[src/rtl/chrom_pkg.sv]
// Shared definitions for the chromosome loader and the evaluation top.
//   CHROM_W : chromosome width in bits
//   BYTE_W  : width of one serial transfer
//   N_BYTES : bytes per frame, ceil(CHROM_W/BYTE_W)
//   loader_state_t : loader FSM state encoding
package chrom_pkg;

  localparam int CHROM_W = 260;
  localparam int BYTE_W  = 8;
  localparam int N_BYTES = (CHROM_W + BYTE_W - 1) / BYTE_W;

  typedef enum logic [1:0] {
    ST_IDLE   = 2'd0,
    ST_LOAD   = 2'd1,
    ST_COMMIT = 2'd2
  } loader_state_t;

endpackage

[src/rtl/chrom_serial_loader.sv]
// Byte-serial chromosome loader with double buffering.
// A frame is N_BYTES bytes, byte 0 flagged by in_sof, little-endian by byte.
// Bytes collect in a shadow register; a complete, well-formed frame is copied
// into cromossomo in one step, so the evaluation circuit never sees a partial
// chromosome.
//   clk          : clock, rising edge
//   rst_n        : synchronous active-low reset
//   in_valid     : upstream byte present
//   in_sof       : present byte is byte 0 of a frame
//   in_data      : upstream byte
//   in_ready     : byte accepted this cycle when in_valid is also high
//   cromossomo   : active chromosome
//   chrom_valid  : at least one frame committed since reset
//   chrom_update : one-cycle pulse after cromossomo changes
//   frame_err    : one-cycle pulse on an aborted or malformed frame
//   err_count    : saturating frame error count
module chrom_serial_loader
  import chrom_pkg::*;
#(
  parameter int CHROM_W = chrom_pkg::CHROM_W,
  parameter int N_BYTES = chrom_pkg::N_BYTES
) (
  input  logic                clk,
  input  logic                rst_n,
  input  logic                in_valid,
  input  logic                in_sof,
  input  logic [BYTE_W-1:0]   in_data,
  output logic                in_ready,
  output logic [CHROM_W-1:0]  cromossomo,
  output logic                chrom_valid,
  output logic                chrom_update,
  output logic                frame_err,
  output logic [7:0]          err_count
);

  localparam int CNT_W  = $clog2(N_BYTES + 1);
  // Number of meaningful bits in the last byte of a frame.
  localparam int TAIL_W = CHROM_W - BYTE_W * (N_BYTES - 1);
  // Bits of the last byte that lie beyond the chromosome and must be zero.
  localparam logic [BYTE_W-1:0] PAD_MASK = BYTE_W'({BYTE_W{1'b1}} << TAIL_W);
  localparam logic [CNT_W-1:0]  LAST_IDX = CNT_W'(N_BYTES - 1);

  function automatic logic [7:0] sat_inc8(input logic [7:0] v);
    return (v == 8'hFF) ? v : v + 8'd1;
  endfunction

  loader_state_t        state, state_nxt;
  logic [CNT_W-1:0]     cnt, cnt_nxt;
  logic                 acc;
  logic                 wr_en;
  logic [CNT_W-1:0]     wr_idx;
  logic                 err_set;
  logic                 commit;
  logic [CHROM_W-1:0]   shadow;

  // State register
  always_ff @(posedge clk) begin
    if (!rst_n) begin
      state <= ST_IDLE;
      cnt   <= '0;
    end else begin
      state <= state_nxt;
      cnt   <= cnt_nxt;
    end
  end

  // Next-state and datapath control decode
  always_comb begin
    state_nxt = state;
    cnt_nxt   = cnt;
    acc       = in_valid && in_ready;
    wr_en     = 1'b0;
    wr_idx    = cnt;
    err_set   = 1'b0;
    commit    = 1'b0;
    case (state)
      ST_IDLE: begin
        // Bytes outside a frame are dropped silently until a start byte.
        if (acc && in_sof) begin
          wr_en     = 1'b1;
          wr_idx    = '0;
          cnt_nxt   = CNT_W'(1);
          state_nxt = ST_LOAD;
        end
      end
      ST_LOAD: begin
        if (acc) begin
          wr_en = 1'b1;
          if (in_sof) begin
            // Unexpected start: report the aborted frame, restart with this byte.
            err_set = 1'b1;
            wr_idx  = '0;
            cnt_nxt = CNT_W'(1);
          end else if (cnt == LAST_IDX) begin
            cnt_nxt = '0;
            if ((in_data & PAD_MASK) != '0) begin
              err_set   = 1'b1;
              state_nxt = ST_IDLE;
            end else begin
              state_nxt = ST_COMMIT;
            end
          end else begin
            cnt_nxt = cnt + CNT_W'(1);
          end
        end
      end
      ST_COMMIT: begin
        commit    = 1'b1;
        state_nxt = ST_IDLE;
      end
      default: state_nxt = ST_IDLE;
    endcase
  end

  // Output decode
  always_comb begin
    in_ready = 1'b0;
    case (state)
      ST_IDLE, ST_LOAD: in_ready = 1'b1;
      default:          in_ready = 1'b0;
    endcase
  end

  // Shadow buffer: no reset, a fresh frame always starts by overwriting byte 0.
  // The last byte only contributes its TAIL_W low bits.
  always_ff @(posedge clk) begin
    for (int b = 0; b < N_BYTES - 1; b++) begin
      if (wr_en && wr_idx == CNT_W'(b))
        shadow[BYTE_W*b +: BYTE_W] <= in_data;
    end
    if (wr_en && wr_idx == LAST_IDX)
      shadow[CHROM_W-1 : BYTE_W*(N_BYTES-1)] <= in_data[TAIL_W-1:0];
  end

  // Active chromosome and status
  always_ff @(posedge clk) begin
    if (!rst_n) begin
      cromossomo   <= '0;
      chrom_valid  <= 1'b0;
      chrom_update <= 1'b0;
      frame_err    <= 1'b0;
      err_count    <= '0;
    end else begin
      chrom_update <= commit;
      frame_err    <= err_set;
      if (commit) begin
        cromossomo  <= shadow;
        chrom_valid <= 1'b1;
      end
      if (err_set)
        err_count <= sat_inc8(err_count);
    end
  end

endmodule

[config.mk]
export PLATFORM = asap7
export DESIGN_NAME = chrom_serial_loader
export DESIGN_NICKNAME = d
export VERILOG_FILES = /design/src/rtl/chrom_pkg.sv /design/src/rtl/chrom_serial_loader.sv
export SDC_FILE = /design/constraint.sdc
export NUM_CORES = 1
export LEC_CHECK = 0
export BUFFER_PORTS_ARGS = -buffer_cell BUFx4_ASAP7_75t_R
export CORE_MARGIN = 1.2
export CORE_UTILIZATION = 63
export CORNER = BC
export DETAILED_ROUTE_END_ITERATION = 10
export GPL_ROUTABILITY_DRIVEN = 0
export GPL_TIMING_DRIVEN = 1
export HOLD_SLACK_MARGIN = 8.0
export PLACE_DENSITY = 0.87
export RECOVER_POWER = 25
export SYNTH_ARGS = -nofsm -noshare
export SYNTH_HDL_FRONTEND = slang
export SYNTH_SLANG_ARGS = --single-unit
[constraint.sdc]
# times in ps, capacitances in fF
create_clock -name clk -period 440 [get_ports clk]
set_input_delay 88 -clock clk [delete_from_list [all_inputs] [get_ports clk]]
set_output_delay 88 -clock clk [all_outputs]
set_load 2 [all_outputs]
==> results of run 1 <==
layout by cell type, fill, tap and decap left out, types with 2 or more instances in the layout:
cell	netlist	layout
OR4x1_ASAP7_75t_R	18	18
BUFx6f_ASAP7_75t_R	19	4
NAND3x1_ASAP7_75t_R	2	2
OR5x1_ASAP7_75t_R	5	5
AND3x1_ASAP7_75t_R	22	22
AND4x1_ASAP7_75t_R	6	6
OR3x1_ASAP7_75t_R	7	7
AO21x2_ASAP7_75t_R	10	10
OA21x2_ASAP7_75t_R	127	127
AOI211x1_ASAP7_75t_R	3	3
INVx5_ASAP7_75t_R	0	3
BUFx24_ASAP7_75t_R	0	5
AND5x1_ASAP7_75t_R	1	2
XNOR2x2_ASAP7_75t_R	2	2
BUFx16f_ASAP7_75t_R	0	24
AO21x1_ASAP7_75t_R	126	126
OA211x2_ASAP7_75t_R	267	267
INVx3_ASAP7_75t_R	1	5
OA31x2_ASAP7_75t_R	2	2
DFFHQNx1_ASAP7_75t_R	539	539
OR2x2_ASAP7_75t_R	3	3
NOR2x1_ASAP7_75t_R	134	134
BUFx12_ASAP7_75t_R	0	4
AOI21x1_ASAP7_75t_R	2	2
NAND2x1_ASAP7_75t_R	396	397
OAI21x1_ASAP7_75t_R	14	14
BUFx4_ASAP7_75t_R	0	282
BUFx3_ASAP7_75t_R	30	9
INVx1_ASAP7_75t_R	283	283
AND2x2_ASAP7_75t_R	5	5
BUFx2_ASAP7_75t_R	121	6
BUFx8_ASAP7_75t_R	0	3
how the worst min path moves through the flow:
stage	from	end	slack, ps	cells after the start
floorplan	shadow[143]	shadow[143]	35	1
global placement	shadow[151]	shadow[151]	36	1
detailed placement	shadow[207]	shadow[207]	37	1
CTS	shadow[207]	shadow[207]	37	1
global route	shadow[239]	shadow[239]	38	1
finish	shadow[175]	shadow[175]	37	1
layout make-up:
| cell class | instances | area (sq um) |
|---|---|---|
| Clock buffer | 39 | 11.24 |
| Clock inverter | 8 | 0.9185 |
| Fill cell | 2144 | 139.7 |
| Inverter | 284 | 12.45 |
| Multi-Input combinational cell | 1158 | 113.1 |
| Sequential cell | 539 | 157.2 |
| Tap cell | 160 | 4.666 |
| Timing Repair Buffer | 299 | 30.81 |
through the flow:
stage          instances  hold slack [ps]
6_report            2487            36.96
2_1_floorplan       2169            35.27
5_1_grt             2487            37.77
3_5_place_dp        2440            36.92
3_3_place_gp        2440            36.22
4_1_cts             2487            37.18
power breakdown:
group / total, mW / internal (mW) / switching (mW)
Combinational: 0.0809 / 0.0283 / 0.0524
Clock: 1.38 / 0.741 / 0.642
Sequential: 1.88 / 1.86 / 0.0164
sequential cells by signal, summed over array words and instances, names as in the netlist:
signal        count
chrom_valid       1
cnt               6
state             2
shadow          260
err_count         8
cromossomo      260
chrom_update      1
frame_err         1
routing by layer:
layer,track usage [%],vias up,wire (microns)
M6,0,0,0
M5,1.680,0,160
M2,27.80,10184,2164
M7,0,-,0
M4,3.484,181,685
M1,-,7257,-
M3,23.54,1139,2807
logic make-up after synthesis:
logic type / Yosys count / synth area share (%)
simple gates: 604 / 17.94
xor+xnor: 2 / 0.1068
compound gates: 552 / 19.67
flops: 539 / 52.32
buf+inv: 472 / 9.964
==> metrics.txt, run 1 <==
# TYPE chip_impl_metric gauge
chip_impl_metric{name="grt-ovfl-total",unit=""} 0
chip_impl_info{name="hold_path.class",value="reg -> reg"} 1
chip_impl_metric{name="num_vias",unit=""} 18761
chip_impl_metric{name="layout.cell_area.non_filler",unit="sq um"} 330.4
chip_impl_metric{name="antenna_violating_nets_post_route",unit=""} 0
chip_impl_metric{name="floorplan_die_area",unit="sq um"} 587.4
chip_impl_metric{name="synth_seq_cells",unit=""} 539
chip_impl_metric{name="drt_iter0_markers",unit=""} 478
chip_impl_metric{name="postSynthCellCount",unit=""} 2169
chip_impl_metric{name="antenna-diode-count",unit=""} 0
chip_impl_info{name="r2r-start",value="state[1]"} 1
chip_impl_metric{name="final_core_util",unit="%"} 70.28
chip_impl_info{name="crit_slowest_cell",value="DFFHQNx1_ASAP7_75t_R"} 1
chip_impl_metric{name="hpwlAfterDp",unit="microns"} 3817
chip_impl_info{name="endpoint_kind",value="flop"} 1
chip_impl_metric{name="worstPathMaxFanout",unit=""} 130
chip_impl_metric{name="clock_tree.buffer_depth",unit=""} 3
chip_impl_metric{name="post-place-ws",unit="ps"} 143.2
chip_impl_metric{name="final_max_slew_viol_count",unit=""} 73
chip_impl_metric{name="worst_setup_hold_path_clk_slew",unit="ps"} 18
chip_impl_info{name="failed_checks",value="slew limit"} 1
chip_impl_metric{name="grt_pass1_vias",unit=""} 17005
chip_impl_metric{name="irDropWorstVdd",unit="uV"} 8250
chip_impl_metric{name="clock.fmax",unit="MHz"} 3002
chip_impl_info{name="critical_path.reg2reg.endpoint",value="cromossomo[211]"} 1
chip_impl_metric{name="core-area",unit="sq um"} 470.1
chip_impl_metric{name="cts-buffers-inserted",unit=""} 26
chip_impl_info{name="cts_root_buf",value="BUFx8_ASAP7_75t_R"} 1
chip_impl_metric{name="area.growth.synth_to_final",unit="%"} 9.968
chip_impl_metric{name="synth_sequential_area_ratio",unit="%"} 52.32
chip_impl_metric{name="ff_to_ff_path_depth",unit=""} 5
chip_impl_metric{name="port-buffer-count",unit=""} 283
chip_impl_metric{name="placed_area",unit="sq um"} 318.6
chip_impl_metric{name="grt_use_total",unit="%"} 11.58
chip_impl_info{name="critical_path.startpoint",value="state[1]"} 1
chip_impl_info{name="synth_top_cell_by_area",value="DFFHQNx1_ASAP7_75t_R"} 1
chip_impl_metric{name="postSynthNetCount",unit=""} 2181
chip_impl_info{name="worstPathCellList",value="INVx1, AND2x6, BUFx24, NAND2x1, OA211x2"} 1
chip_impl_metric{name="syn_area",unit="sq um"} 300.4
chip_impl_info{name="synth.area.top_cells",value="DFFHQNx1_ASAP7_75t_R (52%), NAND2x1_ASAP7_75t_R (12%), OA211x2_ASAP7_75t_R (10%)"} 1
chip_impl_metric{name="worst_slew_pin_slew",unit="ps"} 369.0
chip_impl_metric{name="setup_total_negative_slack",unit="ps"} 0
chip_impl_metric{name="ratio_of_cells_with_drive_above_1_in_the_final_layout",unit="%"} 32.92
chip_impl_metric{name="clk_latency",unit="ps"} 75
chip_impl_metric{name="period_share",unit="%"} 75.71
chip_impl_metric{name="timing.slew.headroom",unit="%"} -15.31
chip_impl_metric{name="cp_slowest_stage_delay",unit="ps"} 61
chip_impl_metric{name="timing.critical_path.buf_inv",unit=""} 2
chip_impl_metric{name="detail_route.drc_violations",unit=""} 0
chip_impl_metric{name="arrival",unit="ps"} 397
chip_impl_metric{name="cts_max_level",unit=""} 1
chip_impl_metric{name="crit_cells",unit=""} 5
chip_impl_metric{name="finalWorstPathRequiredPeriod",unit="ps"} 333.1
chip_impl_metric{name="rrSetupSlack",unit="ps"} 107
chip_impl_metric{name="route.final.wire_length",unit="microns"} 5818
chip_impl_metric{name="drt_first_pass_iters",unit=""} 5
chip_impl_info{name="netlist_top_cells_count",value="DFFHQNx1_ASAP7_75t_R (539), NAND2x1_ASAP7_75t_R (396), INVx1_ASAP7_75t_R (283)"} 1
chip_impl_metric{name="cts-resized-gates",unit=""} 0
chip_impl_metric{name="ioPinCount",unit=""} 284
chip_impl_info{name="setup.worst_path.class",value="reg -> reg"} 1
chip_impl_metric{name="clock_sinks",unit=""} 539
chip_impl_metric{name="num_rows",unit=""} 80
chip_impl_metric{name="grt_first_pass_wirelength",unit="microns"} 9037
chip_impl_metric{name="final_nets",unit=""} 2320
chip_impl_metric{name="initial_utilization",unit="%"} 63.91
chip_impl_metric{name="cts_post_setup_buffers_inserted",unit=""} 0
chip_impl_metric{name="final_hold_violations",unit=""} 0
chip_impl_metric{name="report.final.setup_viol",unit=""} 0
chip_impl_info{name="timing.critical_path.max_delay_family",value="buffers and inverters"} 1
chip_impl_metric{name="post_synth.cell_area_avg",unit="sq um"} 0.1385
chip_impl_metric{name="cp_data_required_time",unit="ps"} 503
chip_impl_metric{name="cellPowerDensity",unit="nW/um^2"} 10120
chip_impl_metric{name="grt_max_degree",unit=""} 131
chip_impl_info{name="crit_end",value="cromossomo[211]"} 1
chip_impl_info{name="status",value="complete, but fails checks"} 1
chip_impl_info{name="tritoncts",value="done"} 1
chip_impl_metric{name="wl_per_cell",unit="microns"} 2.339
chip_impl_metric{name="skew",unit="ps"} 8.966
chip_impl_metric{name="fraction_of_registers_with_async_set_reset",unit="%"} 0
chip_impl_metric{name="timing.max_cap.violations",unit=""} 0
chip_impl_metric{name="netlist-cell-type-count",unit=""} 34
chip_impl_metric{name="yosysTopAreaCellShare",unit="%"} 52.32
chip_impl_metric{name="p_leak",unit="nW"} 232.1
chip_impl_metric{name="synth.yosys.warnings",unit=""} 1
chip_impl_metric{name="cts_hold_buffers",unit=""} 0
chip_impl_info{name="rsz0062_at_grt",value="no"} 1
chip_impl_metric{name="fin_ws",unit="ps"} 106.9
chip_impl_info{name="most_repeated_cell_in_the_gate_level_netlist_after_synthesis",value="DFFHQNx1_ASAP7_75t_R"} 1
chip_impl_metric{name="vias_per_cell",unit=""} 7.544
chip_impl_metric{name="totalPowerFinal",unit="mW"} 3.345
chip_impl_info{name="top_flip_flop_cell_by_instance_count_after_synthesis",value="DFFHQNx1_ASAP7_75t_R"} 1
chip_impl_info{name="start_kind",value="flop"} 1
chip_impl_metric{name="die_y_extent",unit="microns"} 24.24
chip_impl_metric{name="die_width",unit="microns"} 24.24
(Power assumes the default switching activity.)
==> run 2, diff against run 1 <==
Settings changed: CORE_UTILIZATION 63 to 53, PLACE_DENSITY 0.87 to 0.78.
Clock period 440 ps to 300 ps, I/O delays scaled along.
==> run 2 against run 1 <==
Compared with the run above:
- the run now ends clean
- clock skew up 0.15 ps
- core utilization is 10 points lower
- global-route usage shrank 1.5 points
- wire length increased by 2.4%
- setup slack worse by 57 ps
- die area grew 17%
- first-iteration DRC count shrank 12%
- flip-flop and latch count stayed put
- sequential share of layout area decreased by 0.53 points
- clock power up 45%
- largest cell class unchanged
==> metrics.txt, run 2 (synthesis gave the netlist of run 1 again) <==
# TYPE chip_impl_metric gauge
chip_impl_info{name="hold_path.class",value="in -> reg"} 1
chip_impl_metric{name="ioPinCount",unit=""} 284
chip_impl_metric{name="p_leak",unit="nW"} 236.3
chip_impl_metric{name="cts-buffers-inserted",unit=""} 27
chip_impl_metric{name="grt_pass1_vias",unit=""} 16938
chip_impl_metric{name="hold_path_depth",unit=""} 3
chip_impl_metric{name="antenna-diode-count",unit=""} 0
chip_impl_info{name="critical-path-top-cell-by-count",value="BUFx3_ASAP7_75t_R"} 1
chip_impl_metric{name="nFillCells",unit=""} 2630
chip_impl_metric{name="final-instance-count-excl-fill",unit=""} 2540
chip_impl_metric{name="dp.cells",unit=""} 2493
chip_impl_metric{name="clock_sinks",unit=""} 539
chip_impl_metric{name="antenna_violating_nets_post_route",unit=""} 0
chip_impl_info{name="status",value="completed"} 1
chip_impl_metric{name="num_rows",unit=""} 87
chip_impl_metric{name="worst_setup_hold_path_clk_slew",unit="ps"} 15
chip_impl_info{name="layout_commonest_cell",value="DFFHQNx1_ASAP7_75t_R"} 1
chip_impl_metric{name="cellPowerDensity",unit="nW/um^2"} 14630
chip_impl_metric{name="cts_max_level",unit=""} 1
chip_impl_metric{name="grt_use_total",unit="%"} 10.13
chip_impl_metric{name="timing.critical_path.buf_inv",unit=""} 2
chip_impl_metric{name="finalWorstPathRequiredPeriod",unit="ps"} 250.2
chip_impl_info{name="timing.critical_path.max_delay_family",value="simple AND/OR/NAND/NOR gates"} 1
chip_impl_info{name="min-delay-start",value="in_valid"} 1
chip_impl_metric{name="worstPathMaxFanout",unit=""} 16
chip_impl_info{name="start_kind",value="flop"} 1
chip_impl_info{name="reg.largest.list",value="cromossomo (260), shadow (260), err_count (8)"} 1
chip_impl_metric{name="clock_tree.buffer_depth",unit=""} 3
chip_impl_metric{name="report.final.setup_viol",unit=""} 0
chip_impl_metric{name="irDropWorstVdd",unit="uV"} 5920
chip_impl_info{name="crit_slowest_cell",value="DFFHQNx1_ASAP7_75t_R"} 1
chip_impl_info{name="cts_root_buf",value="BUFx8_ASAP7_75t_R"} 1
chip_impl_metric{name="clk_latency",unit="ps"} 75
chip_impl_info{name="whs_endpoint",value="state[0]"} 1
chip_impl_metric{name="drt_first_pass_iters",unit=""} 4
chip_impl_metric{name="multiInputGateArea",unit="sq um"} 113.1
chip_impl_metric{name="final_max_slew_viol_count",unit=""} 0
chip_impl_metric{name="die_width",unit="microns"} 26.21
chip_impl_metric{name="core-area",unit="sq um"} 558.1
chip_impl_metric{name="cts_hold_buffers",unit=""} 0
chip_impl_metric{name="wl_per_cell",unit="microns"} 2.346
chip_impl_metric{name="port-buffer-count",unit=""} 283
chip_impl_metric{name="timing.slew.headroom",unit="%"} 53.02
chip_impl_info{name="endpoint_kind",value="flop"} 1
chip_impl_metric{name="die_y_extent",unit="microns"} 26.21
chip_impl_metric{name="vias_per_cell",unit=""} 7.379
chip_impl_metric{name="cts_post_setup_buffers_inserted",unit=""} 0
chip_impl_metric{name="floorplan_die_area",unit="sq um"} 686.9
chip_impl_metric{name="rrSetupSlack",unit="ps"} 50
chip_impl_metric{name="final_nets",unit=""} 2360
chip_impl_metric{name="hpwlAfterDp",unit="microns"} 3891
chip_impl_metric{name="worst_slew_pin_slew",unit="ps"} 150.3
chip_impl_metric{name="regArea",unit="sq um"} 157.2
chip_impl_metric{name="route.final.wire_length",unit="microns"} 5958
chip_impl_metric{name="totalPowerFinal",unit="mW"} 4.887
chip_impl_metric{name="detail_route.drc_violations",unit=""} 0
chip_impl_metric{name="clock.fmax",unit="MHz"} 3996
chip_impl_metric{name="ratio_of_cells_with_drive_above_1_in_the_final_layout",unit="%"} 34.02
chip_impl_info{name="setup.worst_path.class",value="reg -> reg"} 1
chip_impl_info{name="most_frequent_cells_in_the_layout",value="DFFHQNx1_ASAP7_75t_R (539), NAND2x1_ASAP7_75t_R (397), INVx1_ASAP7_75t_R (283), BUFx4_ASAP7_75t_R (283), OA211x2_ASAP7_75t_R (267)"} 1
chip_impl_metric{name="area.growth.synth_to_final",unit="%"} 11.21
chip_impl_metric{name="cp_data_required_time",unit="ps"} 370
chip_impl_metric{name="drt_iter0_markers",unit=""} 421
chip_impl_metric{name="arrival",unit="ps"} 320
chip_impl_metric{name="grt_first_pass_wirelength",unit="microns"} 9064
chip_impl_info{name="worstPathCellList",value="NOR2x2, AND5x1, BUFx3, AND4x1, BUFx3, NOR2x1, AO21x1"} 1
chip_impl_info{name="r2r-start",value="state[0]"} 1
chip_impl_metric{name="final_core_util",unit="%"} 59.86
chip_impl_metric{name="final_hold_violations",unit=""} 0
chip_impl_metric{name="num_vias",unit=""} 18743
chip_impl_metric{name="grt_max_degree",unit=""} 64
chip_impl_info{name="critical_path.reg2reg.endpoint",value="shadow[194]"} 1
chip_impl_metric{name="period_share",unit="%"} 83.41
chip_impl_info{name="tritoncts",value="done"} 1
chip_impl_metric{name="hold-worst-slack",unit="ps"} 20.73
chip_impl_metric{name="cp_slowest_stage_delay",unit="ps"} 62
chip_impl_metric{name="timing.max_cap.violations",unit=""} 0
chip_impl_metric{name="skew",unit="ps"} 9.114
chip_impl_metric{name="grt-ovfl-total",unit=""} 0
chip_impl_metric{name="cts-resized-gates",unit=""} 0
chip_impl_metric{name="ff_to_ff_path_depth",unit=""} 7
chip_impl_metric{name="setup_total_negative_slack",unit="ps"} 0
chip_impl_info{name="rsz0062_at_grt",value="no"} 1
chip_impl_metric{name="initial_utilization",unit="%"} 53.83
-- run 2: worst max path at each step --
stage,startpoint,endpoint,depth (start not counted),slack (ps)
3_5_place_dp,in_sof,shadow[59],6,38
5_1_grt,state[0],shadow[197],7,44
4_1_cts,state[1],shadow[63],5,56
2_1_floorplan,in_sof,shadow[61],8,73
3_3_place_gp,in_sof,shadow[61],6,40
6_report,state[0],shadow[194],7,50
-- run 2: worst reg2reg max path, delay by kind of cell (launching register included) --
kind | cells | stage delay, ps
compound gates | 1 | 17
simple gates | 4 | 111
flops | 1 | 62
buf+inv | 2 | 57
-- run 2: metrics by stage --
stage	setup slack (ps)	instance area, sq um
floorplan	73.12	300.4
global placement	40.46	322.4
detailed placement	37.58	322.4
CTS	55.83	334.4
global route	44.04	334.1
finish	49.77	334.1
-- run 2: layout make-up --
class | count | share of cell area, %
well taps | 174 | 1.519
repair buffers | 338 | 10.27
clock buffers | 41 | 3.352
clock inverters | 6 | 0.2313
inverters | 284 | 3.727
multi-input cells | 1158 | 33.86
flip-flops and latches | 539 | 47.04
-- run 2: metal layers --
metal	GRT usage (%)	vias to the layer above	routed length (microns)	share of wire [%]
M4	2.423	198	586	9.8
M3	20.66	1053	2857	48
M6	0	0	0	0
M5	1.631	0	158	2.7
M2	24.62	10156	2356	40
M7	0	-	0	0
M1	-	7336	-	-
-- run 2: power breakdown --
group          internal, mW  switching (mW)
Sequential             2.74          0.0219
Clock                  1.07           0.936
Combinational        0.0442          0.0819
Total                  3.85            1.04
==> run 3, diff against run 2 <==
Settings changed: ABC_AREA set to 1.
Clock period 300 ps to 220 ps, I/O delays scaled along.
==> run 3 against run 2 <==
Compared with the run above:
- fmax up 15%
- clock power up 46%
- setup slack worse by 47 ps
- worst hold slack worse by 5.9 ps
- flip-flop and latch count unchanged
- sequential power up 37%
- critical endpoint is now shadow[135]
- cell area up 10%
- clock skew up 1.3 ps
- critical path type unchanged
- synthesized area up 5.7%
- wire length up 8.8%
==> metrics.txt, run 3 <==
# TYPE chip_impl_metric gauge
chip_impl_info{name="synth_comb_area_leader",value="compound AO/OA/AOI/OAI gates"} 1
chip_impl_info{name="layout_commonest_cell",value="DFFHQNx1_ASAP7_75t_R"} 1
chip_impl_metric{name="grt_first_pass_wirelength",unit="microns"} 10080
chip_impl_metric{name="clk_latency",unit="ps"} 76
chip_impl_metric{name="timing.slew.headroom",unit="%"} 63.92
chip_impl_info{name="hold_path.class",value="in -> reg"} 1
chip_impl_metric{name="dp.cells",unit=""} 2772
chip_impl_metric{name="m3WireLength",unit="microns"} 3295
chip_impl_info{name="setup.worst_path.class",value="reg -> reg"} 1
chip_impl_metric{name="p_leak",unit="nW"} 267.9
chip_impl_metric{name="period_share",unit="%"} 98.96
chip_impl_metric{name="detail_route.drc_violations",unit=""} 0
chip_impl_metric{name="fraction_of_registers_with_async_set_reset",unit="%"} 0
chip_impl_metric{name="ioPinCount",unit=""} 284
chip_impl_metric{name="route.final.wire_length",unit="microns"} 6480
chip_impl_info{name="cts_root_buf",value="BUFx8_ASAP7_75t_R"} 1
chip_impl_info{name="most_repeated_cell_in_the_gate_level_netlist_after_synthesis",value="DFFHQNx1_ASAP7_75t_R"} 1
chip_impl_metric{name="num_vias",unit=""} 20385
chip_impl_metric{name="syn_area",unit="sq um"} 317.5
chip_impl_info{name="tritoncts",value="done"} 1
chip_impl_metric{name="grt_use_total",unit="%"} 10.56
chip_impl_metric{name="clock_sinks",unit=""} 539
chip_impl_metric{name="clock_tree.buffer_depth",unit=""} 3
chip_impl_metric{name="final-instance-count-excl-fill",unit=""} 2830
chip_impl_info{name="endpoint_kind",value="flop"} 1
chip_impl_metric{name="report.final.setup_viol",unit=""} 0
chip_impl_metric{name="grt-ovfl-total",unit=""} 0
chip_impl_metric{name="routed-wl-m4",unit="microns"} 530
chip_impl_metric{name="cts-buffers-inserted",unit=""} 26
chip_impl_metric{name="ratio_of_cells_with_drive_above_1_in_the_final_layout",unit="%"} 32.15
chip_impl_info{name="top_flip_flop_cell_by_instance_count_after_synthesis",value="DFFHQNx1_ASAP7_75t_R"} 1
chip_impl_metric{name="synth_seq_cells",unit=""} 539
chip_impl_metric{name="floorplan_die_area",unit="sq um"} 722.2
chip_impl_metric{name="postSynthNetCount",unit=""} 2346
chip_impl_info{name="netlist_top_cells_count",value="DFFHQNx1_ASAP7_75t_R (539), INVx1_ASAP7_75t_R (434), OAI21x1_ASAP7_75t_R (377)"} 1
chip_impl_metric{name="antenna-diode-count",unit=""} 0
chip_impl_metric{name="clock.fmax",unit="MHz"} 4593
chip_impl_metric{name="finalWorstPathRequiredPeriod",unit="ps"} 217.7
chip_impl_metric{name="synthesized_area_fraction_occupied_by_adder_cells",unit="%"} 0
chip_impl_metric{name="synth-xor-area-share",unit="%"} 0.2526
chip_impl_metric{name="netlist-cell-type-count",unit=""} 32
chip_impl_metric{name="vias_per_cell",unit=""} 7.203
chip_impl_metric{name="nFillCells",unit=""} 2794
chip_impl_metric{name="area.growth.synth_to_final",unit="%"} 15.83
chip_impl_metric{name="die_y_extent",unit="microns"} 26.87
chip_impl_metric{name="worst_setup_hold_path_clk_slew",unit="ps"} 17
chip_impl_metric{name="final_max_slew_viol_count",unit=""} 0
chip_impl_info{name="reg.largest.list",value="cromossomo (260), shadow (260), err_count (8)"} 1
chip_impl_metric{name="arrival",unit="ps"} 275
chip_impl_metric{name="timing.max_cap.violations",unit=""} 0
chip_impl_metric{name="grt_max_degree",unit=""} 82
chip_impl_metric{name="initial_utilization",unit="%"} 53.53
chip_impl_metric{name="post_synth.cell_area_avg",unit="sq um"} 0.1360
chip_impl_metric{name="drt_first_pass_iters",unit=""} 4
chip_impl_metric{name="synth.yosys.warnings",unit=""} 1
chip_impl_metric{name="synth_simple_gate_area_share",unit="%"} 8.014
chip_impl_metric{name="antenna_violating_nets_post_route",unit=""} 0
chip_impl_metric{name="final_core_util",unit="%"} 62.00
chip_impl_metric{name="worstPathMaxFanout",unit=""} 8
chip_impl_metric{name="hpwlAfterDp",unit="microns"} 4738
chip_impl_info{name="synth.area.top_cells",value="DFFHQNx1_ASAP7_75t_R (50%), OAI21x1_ASAP7_75t_R (14%), OA21x2_ASAP7_75t_R (9.1%)"} 1
chip_impl_metric{name="routedLengthm2",unit="microns"} 2501
chip_impl_metric{name="irDropWorstVdd",unit="uV"} 11310
chip_impl_info{name="start_kind",value="flop"} 1
chip_impl_metric{name="synth_sequential_area_ratio",unit="%"} 49.51
chip_impl_metric{name="final_hold_violations",unit=""} 0
chip_impl_metric{name="cp_data_required_time",unit="ps"} 277
chip_impl_metric{name="skew",unit="ps"} 10.43
chip_impl_metric{name="yosysTopAreaCellShare",unit="%"} 49.51
chip_impl_info{name="synth_top_cell_by_area",value="DFFHQNx1_ASAP7_75t_R"} 1
chip_impl_metric{name="synth-compound-area-share",unit="%"} 31.41
chip_impl_metric{name="wl_per_cell",unit="microns"} 2.290
chip_impl_info{name="most_frequent_cells_in_the_layout",value="DFFHQNx1_ASAP7_75t_R (537), INVx1_ASAP7_75t_R (432), OAI21x1_ASAP7_75t_R (377), OA21x2_ASAP7_75t_R (283), BUFx4_ASAP7_75t_R (283)"} 1
chip_impl_metric{name="cellPowerDensity",unit="nW/um^2"} 19050
chip_impl_metric{name="worst_slew_pin_slew",unit="ps"} 115.4
chip_impl_metric{name="num_rows",unit=""} 90
chip_impl_metric{name="port-buffer-count",unit=""} 283
chip_impl_metric{name="grt_pass1_vias",unit=""} 18955
chip_impl_info{name="status",value="completed"} 1
chip_impl_metric{name="cts_max_level",unit=""} 1
chip_impl_metric{name="die_width",unit="microns"} 26.87
chip_impl_metric{name="final_nets",unit=""} 2642
chip_impl_info{name="rsz0062_at_grt",value="yes"} 1
chip_impl_metric{name="core-area",unit="sq um"} 593.1
chip_impl_metric{name="postSynthCellCount",unit=""} 2334
chip_impl_metric{name="drt_iter0_markers",unit=""} 367
run 3: changes by cell type after synthesis, sizes merged, moves of 103 or more:
cell	before	now
INV	284	438
AOI21	2	128
NAND2	397	186
OAI21	14	377
NOR2	135	32
OA211	267	1
OA21	127	283
run 3: logic make-up after synthesis:
family	count (synthesis)
XOR/XNOR	5
buffers and inverters	604
AO/OA/AOI/OAI	921
flip-flops	539
AND/OR/NAND/NOR	265
run 3: final timing paths:
check / startpoint / end / slack, ps / depth (start not counted)
worst min-delay path: in_valid / state[0] / 15 / 4
worst max register to register: state[1] / shadow[135] / 2 / 7
worst min register to register: shadow[54] / shadow[54] / 34 / 1
worst max-delay path: state[1] / shadow[135] / 2 / 7
run 3: per-stage QoR:
step                      TNS [ps]  hold WS (ps)  setup slack, ps  instance area (sq um)  total power, mW
after floorplan             -38.43         33.32           -2.118                  318.9            4.151
after global placement           0         34.12            2.419                  353.2            4.200
after detailed placement         0         34.38           0.7599                  353.2            4.204
after CTS                        0         11.84            1.880                  366.7            7.021
after global routing        -25.31         9.720           -2.727                  367.7            7.120
final                            0         14.85            2.297                  367.7            7.004
run 3: metal layers:
layer  vias to the layer above  share of wire [%]  GRT usage [%]
M6                           0                  0              0
M5                           0                2.3          1.667
M7                           -                  0              0
M2                       11193                 39          24.78
M3                        1027                 51          22.49
M4                         196                8.2          2.178
M1                        7969                  -              -
run 3: final cells by class:
cell class / instances / area (sq um) / share of cell area, %
timing repair buffer: 434 / 44.85 / 12.20
clock buffer: 45 / 12.64 / 3.438
inverter: 438 / 19.30 / 5.250
tap: 180 / 5.249 / 1.427
multi-input combinational: 1191 / 128.2 / 34.86
sequential: 539 / 157.2 / 42.75
clock inverter: 3 / 0.2770 / 0.07534
run 3: worst max-delay path: stages, from the launching register on:
cell                  delay, ps
DFFHQNx2_ASAP7_75t_R         52
AND2x2_ASAP7_75t_R           22
NAND2x1_ASAP7_75t_R          14
AND4x2_ASAP7_75t_R           32
INVx3_ASAP7_75t_R            10
BUFx3_ASAP7_75t_R            21
OR2x2_ASAP7_75t_R            32
OAI21x1_ASAP7_75t_R          12
run 3: repair_timing:
| action | in CTS | in global routing |
|---|---|---|
| endpoints found under the setup margin | 1 | 76 |
| pin swaps | 0 | 3 |
| endpoints found under the hold margin | 32 | 0 |
| resized for setup | 1 | 10 |
| setup buffers | 0 | 3 |
| hold buffers | 7 | 0 |
run 3: where the power goes:
part	leakage, nW	internal [mW]	switching, mW	total [mW]
Combinational	171	0.0964	0.195	0.292
Sequential	84.3	3.75	0.0303	3.78
Clock	12.8	1.65	1.28	2.93
